$ cat src/rtl/shift_reg_univ.sv
// shift_reg_univ: universal shift/rotate register
// with saturating shift counter and done pulse.
module shift_reg_univ #(
  parameter int WIDTH = 8,
  parameter logic [WIDTH-1:0] RESET_VAL = '0,
  localparam int CW = $clog2(WIDTH + 1)
) (
  input  logic             clk,
  input  logic             clear_n,
  input  logic             en,
  input  logic [2:0]       mode,
  input  logic [WIDTH-1:0] d,
  input  logic             sin_l,
  input  logic             sin_r,
  output logic [WIDTH-1:0] q,
  output logic [WIDTH-1:0] qbar,
  output logic             sout_l,
  output logic             sout_r,
  output logic [CW-1:0]    shift_cnt,
  output logic             done
);

  typedef enum logic [2:0] {
    M_HOLD = 3'b000,
    M_LOAD = 3'b001,
    M_SHL  = 3'b010,
    M_SHR  = 3'b011,
    M_ROL  = 3'b100,
    M_ROR  = 3'b101,
    M_CLR  = 3'b110,
    M_INV  = 3'b111
  } mode_t;

  localparam logic [CW-1:0] CNT_MAX  = CW'(WIDTH);
  localparam logic [CW-1:0] CNT_LAST = CW'(WIDTH - 1);

  logic [WIDTH-1:0] q_nxt;
  logic [CW-1:0]    cnt_nxt;
  logic             moved;
  logic             done_nxt;

  // Next word and count for the selected operation
  always_comb begin
    q_nxt   = q;
    cnt_nxt = shift_cnt;
    moved   = 1'b0;
    unique case (mode_t'(mode))
      M_HOLD: q_nxt = q;
      M_LOAD: begin
        q_nxt   = d;
        cnt_nxt = '0;
      end
      M_SHL: begin
        q_nxt = {q[WIDTH-2:0], sin_l};
        moved = 1'b1;
      end
      M_SHR: begin
        q_nxt = {sin_r, q[WIDTH-1:1]};
        moved = 1'b1;
      end
      M_ROL: begin
        q_nxt = {q[WIDTH-2:0], q[WIDTH-1]};
        moved = 1'b1;
      end
      M_ROR: begin
        q_nxt = {q[0], q[WIDTH-1:1]};
        moved = 1'b1;
      end
      M_CLR: begin
        q_nxt   = RESET_VAL;
        cnt_nxt = '0;
      end
      M_INV: q_nxt = ~q;
      default: q_nxt = q;
    endcase
    if (moved && shift_cnt != CNT_MAX)
      cnt_nxt = shift_cnt + 1'b1;
    done_nxt = en && moved
             && shift_cnt == CNT_LAST;
  end

  // State register; async clear dominates
  always_ff @(posedge clk or negedge clear_n) begin
    if (!clear_n) begin
      q         <= RESET_VAL;
      shift_cnt <= '0;
      done      <= 1'b0;
    end else begin
      done <= done_nxt;
      if (en) begin
        q         <= q_nxt;
        shift_cnt <= cnt_nxt;
      end
    end
  end

  assign qbar   = ~q;
  assign sout_l = q[WIDTH-1];
  assign sout_r = q[0];

endmodule

$ cat config.mk
export PLATFORM = ihp-sg13g2
export DESIGN_NAME = shift_reg_univ
export DESIGN_NICKNAME = d
export VERILOG_FILES = /design/src/rtl/shift_reg_univ.sv
export SDC_FILE = /design/constraint.sdc
export NUM_CORES = 1
export LEC_CHECK = 0
export ABC_AREA = 1
export BUFFER_PORTS_ARGS = -buffer_cell sg13g2_buf_4
export CAP_MARGIN = 40
export CORE_AREA = 18 18 81 84
export DETAILED_ROUTE_END_ITERATION = 10
export DIE_AREA = 0 0 99 102
export PLACE_DENSITY = 0.83
export RECOVER_POWER = 25
export SLEW_MARGIN = 30
export SYNTH_ARGS = -nofsm -noshare
export SYNTH_HDL_FRONTEND = slang
export SYNTH_SLANG_ARGS = --single-unit
$ cat constraint.sdc
create_clock -name clk -period 0.83 [get_ports clk]
set_input_delay 0.083 -clock clk [delete_from_list [all_inputs] [get_ports clk]]
set_output_delay 0.083 -clock clk [all_outputs]
set_load 0.02 [all_outputs]
==> results.toml, run 1 <==
[timing]
finalWorstSetupSlack_ns = -0.0398
tightest_slew_ns = 0.287
setup_violations = 4
drv_slew = 0
min_period_over_period_pct = 105
hold_violations = 0
relSlewSlack_pct = 88.6
rsz0062_at_grt = "true"
fmax_ghz = 1.15
min_period_ns = 0.870
finalClockSkew_ns = 0.0157
drv_fanout = 0
fin_hold_ws_ns = 0.144

[final_layout]
syn2layout_area_growth_pct = 49.6
diodes = 0
fin_nets = 226
final_layout_size_suffix_gt1_share_pct = 29.2
fin_cells = 209

[floorplanning]
die_h_um = 102
ios = 39
coreArea_sq_um = 4010
die_x_um = 99
placement_rows = 17
start_util_pct = 42.0
n_tap_cell = 0
die_area_sq_um = 10100

[clock_network]
ctsHtreeMaxLevel = 1
cts.sinks = 13
clockBufferDepth = 2
cts_tree = "built"
cts_buffers = 3
root_buffer = "buf_2"
clk_pin_slew_ns = 0.09
insertion_delay_ns = 0.18
postCtsHoldBufs = 0

[run_status]
status = "complete, but fails checks"
violations = "negative setup slack"

[detailed_routing]
routed_via_density = 5.69
wirelength_mm = 4.73
route.metal3.wl_mm = 1.89
wl_metal4_um = 282
first_pass_iters = 4
ant_nets = 0
vias = 1190
first_iter_violations = 138
drc_errors = 0
routedWlPerCell_um = 22.6
wl_metal2_mm = 2.56

[synth]
synth_area_leaders = "dfrbpq_1, nand2_1, nor2_1, nand3_1, inv_1"
ys_ff_latch = 13
yosysSeqAreaShare_pct = 37.8
syn_inst = 135
yosysWarnings = 1
synth.largest_area_cell = "dfrbpq_1"
syn_avg_cell_area_sq_um = 12.5
synth_area_sq_um = 1680
syn_nets = 151
synth_cell_types = 22
netlist.area_leader.share_pct = 37.8
yosysMostFrequentCell = "nand2_1"
yosys-top-cells-count = "nand2_1, inv_1, nor2_1, dfrbpq_1, nand3_1"
ys.flop_type = "dfrbpq_1"

[critical_path]
r2r-end = "shift_cnt[3]"
crit_path_start_kind = "register"
cp-end-kind = "register"
path_max_fanout = 6
crit_required_ns = 0.91
reg2reg_setup_slack_ns = -0.04
worstSetupPathType = "reg2reg"
ff2ff_path_depth = 6
critPathArrivalTime_ns = 0.95
reg2reg_from = "shift_cnt[0]"

[pwr]
p_switching_mw = 0.607
irDropWorstVdd_uv = 4600
p_sw_share_pct = 30.1
leakagePower_nw = 109
pwr-share-seq_pct = 52.3
clkPwrFrac_pct = 10.5
p_int_mw = 1.41
combPwrFrac_pct = 37.2
cellPowerDensity_nw_per_um2 = 799

[global_route]
track_usage_pct = 6.35
grt_pass1_wl_mm = 7.04
grt_pass1_vias = 1094
overflow = 0
antenna_found_initial = 0
grt_max_degree = 9

[min_path]
worstHoldStart = "en"
hold_end = "done"
worstHoldPathCells = 3
hp-class = "in2reg"

[placed_design]
port_buffers = 38
dp.cells = 192
post-dp-hpwl_mm = 3.75
gp_congestion = 0.529

[flow_run]
maxCapViolCount = 0
power by group through the flow:
stage	clock, mW	combinational, mW	sequential [mW]
6_report	0.211	0.748	1.05
3_3_place_gp	0	0.666	1.06
2_1_floorplan	0	0.265	1.10
5_1_grt	0.247	0.808	1.06
4_1_cts	0.215	0.717	1.05
3_5_place_dp	0	0.688	1.07
state kept, by name, summed over array words and instances (netlist names):
signal	cells
done	1
q	8
shift_cnt	4
cell families after synthesis:
group / synth area share (%)
simple gates: 39.8
buf+inv: 10.9
compound gates: 10.7
flops: 37.8
xor+xnor: 0.862
worst max-delay path by stage:
stage                      start      endpoint  slack (ns)  depth (start not counted)
floorplan           shift_cnt[0]  shift_cnt[1]        0.03                          6
global placement         mode[2]  shift_cnt[1]        -0.1                          9
detailed placement       mode[1]          q[0]       -0.17                          8
CTS                 shift_cnt[0]  shift_cnt[2]      -0.006                          6
global route        shift_cnt[0]  shift_cnt[3]       -0.12                          6
finish              shift_cnt[0]  shift_cnt[3]       -0.04                          6
worst max-delay path, stage by stage, from the launching register on:
cell and delay [ns]:
dfrbpq_2 0.23, nor2_2 0.04, nand3_1 0.05, nand3_1 0.24, buf_1 0.13, nand3_1 0.04, nand2_1 0.05
routing by layer:
layer   share of wire (%)  vias up  global-route usage (%)
Metal3                 40       51                    8.77
Metal1                  -      596                       -
Metal4                6.0        0                       0
Metal5                  0        -                       0
Metal2                 54      543                    17.5
layout by cell type (no fill, tap or decap), drive strengths merged:
master	n
nand4	1
inv	19
dfrbpq	13
a21oi	7
nand2b	2
nor2b	4
nand3	11
nor2	18
a22oi	6
nor4	1
o21ai	5
nor3	7
nand2	34
xor2	1
and3	3
buf	77
cell type report:
class | count | area (sq um)
repair buffers | 74 | 827
multi-input cells | 100 | 900
fillers | 223 | 1490
inverters | 18 | 118
flip-flops and latches | 13 | 640
clock inverters | 1 | 5.44
clock buffers | 3 | 27.2
through the flow:
stage	area, sq um	total power [mW]	util (%)	TNS, ns	worst slack, ns
6_report	2520	2.01	62.8	-0.0793	-0.0398
5_1_grt	2520	2.12	62.8	-0.397	-0.120
4_1_cts	2450	1.99	61.1	-0.00569	-0.00569
3_5_place_dp	2360	1.76	58.8	-1.33	-0.175
3_3_place_gp	2360	1.73	58.8	-0.702	-0.0955
2_1_floorplan	1680	1.37	-	0	0.0259
timing repair:
item,CTS,global route
pin swaps,2,5
gates resized for setup,6,4
endpoints found under the hold margin,0,0
endpoints found under the setup margin,4,9
setup buffers,6,8
Power figures use the tool's default switching activity.
==> inputs of run 2 (changes only) <==
SKIP_CTS_REPAIR_TIMING = 1   (was default)
==> run 2 against run 1 <==
Effect of this change: the flow still finishes with violations (negative setup slack); clock power about the same; via count down 2.3%; total power down 1.7%; register-to-register slack worse by 0.02 ns; global-route usage down 0.10 points; critical path depth unchanged; utilization down 1.8 points; first-iteration DRC count down 4.3%; largest cell class unchanged; highest routed layer unchanged.
==> results.toml, run 2 (same netlist as run 1, synthesis figures left out) <==
[critical_path]
critical_path.top_delay_family = "simple AND/OR/NAND/NOR gates"
path_buf_inv = 0
reg2reg_from = "shift_cnt[0]"
cp-end-kind = "register"
r2r-end = "shift_cnt[2]"
critPathArrivalTime_ns = 0.95
ff2ff_path_depth = 6
slowest_delay_ns = 0.23
cp_cell_sequence = "nor2_2 -> nand3_1 -> nand3_1 -> nand2_1 -> nand2_1 -> nand2_1"
crit_top_cell = "nand2_1"
worstSetupPathType = "reg2reg"
reg2reg_setup_slack_ns = -0.06
crit_required_ns = 0.89
crit_path_top_delay_cell = "dfrbpq_2"
path_max_fanout = 6
crit_path_start_kind = "register"

[placed_design]
port_buffers = 38
post-dp-hpwl_mm = 3.75
gp_congestion = 0.529
dpl_cell_area_sq_um = 2360
pre_cts_slack_ns = -0.175

[clock_network]
insertion_delay_ns = 0.18
cts_buffers = 3
cts.sinks = 13
cts_tree = "built"
root_buffer = "buf_2"
clockBufferDepth = 2
clk_pin_slew_ns = 0.09
ctsHtreeMaxLevel = 1

[detailed_routing]
wirelength_mm = 4.64
routed_via_density = 5.70
wl_metal4_um = 254
routedWlPerCell_um = 22.7
wl_metal2_mm = 2.52
ant_nets = 0
drc_errors = 0
first_pass_iters = 4
vias = 1163
route.metal3.wl_mm = 1.87
first_iter_violations = 132

[global_route]
overflow = 0
grt_pass1_wl_mm = 6.95
track_usage_pct = 6.25
grt_pass1_vias = 1087
antenna_found_initial = 0
grt_max_degree = 9

[timing]
tightest_slew_ns = 0.268
relSlewSlack_pct = 89.3
tns_ns = -0.106
drv_slew = 0
fmax_ghz = 1.12
rsz0062_at_grt = "true"
min_period_ns = 0.893
finalWorstSetupSlack_ns = -0.0626
finalClockSkew_ns = 0.0153
min_period_over_period_pct = 108
drv_fanout = 0
hold_violations = 0
setup_violations = 3

[run_status]
violations = "negative setup slack"
status = "complete, but fails checks"

[final_layout]
final_layout_size_suffix_gt1_share_pct = 26.5
fin_nets = 221
reg_top3 = "q (8), shift_cnt (4), done (1)"
syn2layout_area_growth_pct = 45.4
final_cell_area_sq_um = 2450
layout_common_cells = "buf_4, nand2_1, buf_1"
diodes = 0
final_common_cell = "buf_4"
top_register = "q"
largest_register_ffs = 8

[pwr]
power.total_mw = 1.98
leakagePower_nw = 112
irDropWorstVdd_uv = 4600
cellPowerDensity_nw_per_um2 = 808

[floorplanning]
die_h_um = 102
die_area_sq_um = 10100
n_tap_cell = 0
ios = 39
start_util_pct = 42.0
coreArea_sq_um = 4010
placement_rows = 17
die_x_um = 99

[min_path]
worstHoldPathCells = 3
hp-class = "in2reg"
worstHoldStart = "en"
hold_end = "done"

[flow_run]
maxCapViolCount = 0
[run 2: report_power, final]
| part | internal (mW) | total [mW] | switching [mW] |
|---|---|---|---|
| combinational | 0.345 | 0.710 | 0.365 |
| clock | 0.0766 | 0.212 | 0.135 |
| sequential | 0.969 | 1.06 | 0.0880 |
| total | 1.39 | 1.98 | 0.588 |
[run 2: final cells by class]
type | count | area [sq um]
Clock buffer | 3 | 27.2
Inverter | 18 | 116
Sequential cell | 13 | 640
Multi-Input combinational cell | 100 | 867
Timing Repair Buffer | 69 | 791
Fill cell | 228 | 1560
Clock inverter | 1 | 5.44
[run 2: metal layers]
| metal | GRT usage, % | share of wire, % | up-vias |
|---|---|---|---|
| Metal1 | - | - | 584 |
| Metal4 | 0 | 5.5 | 0 |
| Metal3 | 8.70 | 40 | 45 |
| Metal5 | 0 | 0 | - |
| Metal2 | 17.2 | 54 | 534 |
[run 2: worst max-delay path by stage]
stage / depth (start not counted) / end / from
finish: 6 / shift_cnt[2] / shift_cnt[0]
global route: 6 / shift_cnt[2] / shift_cnt[0]
CTS: 6 / shift_cnt[2] / shift_cnt[0]
detailed placement: 8 / q[0] / mode[1]
global placement: 9 / shift_cnt[1] / mode[2]
floorplan: 6 / shift_cnt[1] / shift_cnt[0]
[run 2: worst register-to-register path, stage delays in order (launching register included)]
cell and delay, ns:
dfrbpq_2 0.23, nor2_2 0.05, nand3_1 0.06, nand3_1 0.22, nand2_1 0.11, nand2_1 0.07
nand2_1 0.04
[run 2: metrics by stage]
step	cells	utilization (%)	hold WS, ns
2_1_floorplan	135	-	0.180
3_3_place_gp	192	58.8	0.290
3_5_place_dp	192	58.8	0.287
4_1_cts	196	59.6	0.0928
5_1_grt	204	61.0	0.115
6_report	204	61.0	0.122
==> inputs of run 3 (changes only) <==
--- a/config.mk
+++ b/config.mk
@@ -10,5 +10,5 @@
 export CAP_MARGIN = 40
-export CORE_AREA = 18 18 81 84
+export CORE_AREA = 20 20 83 86
 export DETAILED_ROUTE_END_ITERATION = 10
-export DIE_AREA = 0 0 99 102
+export DIE_AREA = 0 0 103 106
 export PLACE_DENSITY = 0.83
==> constraint.sdc (replaced) <==
create_clock -name clk -period 0.83 [get_ports clk]
set_input_delay 0.0415 -clock clk [delete_from_list [all_inputs] [get_ports clk]]
set_output_delay 0.0415 -clock clk [all_outputs]
set_load 0.02 [all_outputs]
==> run 3 against run 2 <==
Effect of this change: the flow still finishes with violations (negative setup slack); sequential power barely moved; sequential share of layout area up 0.92 points; clock power about the same; wire length is 8.2% lower; critical path type unchanged; largest power group unchanged; register-to-register slack improved by 0.06 ns; critical endpoint is now shift_cnt[1].
==> results.toml, run 3 (same netlist as run 1, synthesis figures left out) <==
[run_status]
status = "complete, but fails checks"
violations = "negative setup slack"

[global_route]
track_usage_pct = 5.59
overflow = 0
antenna_found_initial = 0
grt_max_degree = 9
grt_pass1_vias = 1046
grt_pass1_wl_mm = 6.79

[floorplanning]
ios = 39
die_x_um = 103
die_area_sq_um = 10900
placement_rows = 16
coreArea_sq_um = 3770
start_util_pct = 44.6
n_tap_cell = 0
die_h_um = 106

[final_layout]
diodes = 0
syn2layout_area_growth_pct = 40.4
final_util_pct = 62.6
layout_common_cells = "buf_4, nand2_1, buf_1"
nFillCells = 205
fin_cells = 195
fin_nets = 212
largest_register_ffs = 8
reg_top3 = "q (8), shift_cnt (4), done (1)"
final_layout_size_suffix_gt1_share_pct = 26.7
final_common_cell = "buf_4"
top_register = "q"

[pwr]
cellPowerDensity_nw_per_um2 = 827
irDropWorstVdd_uv = 21900
leakagePower_nw = 105

[clock_network]
cts_buffers = 3
clk_pin_slew_ns = 0.09
insertion_delay_ns = 0.18
clockBufferDepth = 2
cts.sinks = 13
ctsHtreeMaxLevel = 1
root_buffer = "buf_2"
cts_tree = "built"

[critical_path]
crit_path_start_kind = "register"
crit_cells = 6
cp-end-kind = "register"
cp_cell_sequence = "inv_2 -> nand3_1 -> nand3_1 -> nand2_1 -> nand2_1 -> nand2_1"
worstSetupPathType = "reg2reg"
crit_path_top_delay_cell = "dfrbpq_1"
r2r-end = "shift_cnt[1]"
crit_start = "shift_cnt[2]"
path_max_fanout = 6
crit_top_cell = "nand2_1"
crit_required_ns = 0.90
critPathArrivalTime_ns = 0.90
reg2reg_setup_slack_ns = -0.003
critical_path.top_delay_family = "simple AND/OR/NAND/NOR gates"
path_buf_inv = 1
slowest_delay_ns = 0.22
crit_path_end = "shift_cnt[1]"
reg2reg_from = "shift_cnt[2]"
ff2ff_path_depth = 6

[timing]
min_period_ns = 0.833
relSlewSlack_pct = 85.6
finalWorstSetupSlack_ns = -0.00257
drv_fanout = 0
setup_violations = 1
finalClockSkew_ns = 0.0120
fmax_ghz = 1.20
rsz0062_at_grt = "true"
min_period_over_period_pct = 100
drv_slew = 0
hold_violations = 0
tightest_slew_ns = 0.361

[min_path]
worstHoldPathCells = 3
hp-class = "in2reg"

[detailed_routing]
routed_via_density = 5.49
first_iter_violations = 86
vias = 1070
ant_nets = 0
wirelength_mm = 4.26
first_pass_iters = 4
routedWlPerCell_um = 21.8
drc_errors = 0

[placed_design]
gp_congestion = 0.535
dp.cells = 188
post-dp-hpwl_mm = 3.55
port_buffers = 38

[flow_run]
maxCapViolCount = 0
## run 3: worst reg2reg max path, stage delays in order (launching register included)
cell,delay [ns]
dfrbpq_1,0.22
inv_2,0.04
nand3_1,0.06
nand3_1,0.20
nand2_1,0.10
nand2_1,0.07
nand2_1,0.04
## run 3: through the flow
step                      setup TNS [ns]  total power, mW  hold WS (ns)  worst slack, ns  cell area [sq um]
after global placement            -0.201             1.72         0.248          -0.0324               2310
after floorplan                        0             1.37         0.139           0.0259               1680
after global routing              -0.316             2.06        0.0894          -0.0901               2360
after CTS                        -0.0542             1.95        0.0560          -0.0193               2340
after detailed placement          -0.620             1.75         0.249          -0.0804               2310
final                           -0.00257             1.96        0.0894         -0.00257               2360
## run 3: worst min-delay path by stage
stage / start / to / slack (ns)
after floorplan: clear_n / done / 0.14
final: en / done / 0.09
after detailed placement: clear_n / q[3] / 0.25
after CTS: clear_n / q[0] / 0.06
after global routing: en / done / 0.09
after global placement: clear_n / q[3] / 0.25
## run 3: report_power, final
group	switching (mW)	internal (mW)	total [mW]
clock	0.134	0.0766	0.211
sequential	0.0837	0.969	1.05
combinational	0.356	0.336	0.692
total	0.574	1.38	1.96
## run 3: area by class of cell
cell class / count / area [sq um] / area share (%)
Multi-Input combinational cell: 100 / 867 / 36.7
Timing Repair Buffer: 60 / 706 / 29.9
Sequential cell: 13 / 640 / 27.1
Inverter: 18 / 118 / 4.99
Clock buffer: 3 / 27.2 / 1.15
Clock inverter: 1 / 5.44 / 0.230
## run 3: layer usage
| metal | GRT usage [%] | wire length (um) | vias up |
|---|---|---|---|
| Metal1 | - | - | 573 |
| Metal2 | 15.6 | 2320 | 464 |
| Metal3 | 7.93 | 1820 | 33 |
| Metal4 | 0 | 122 | 0 |
| Metal5 | 0 | 0 | - |
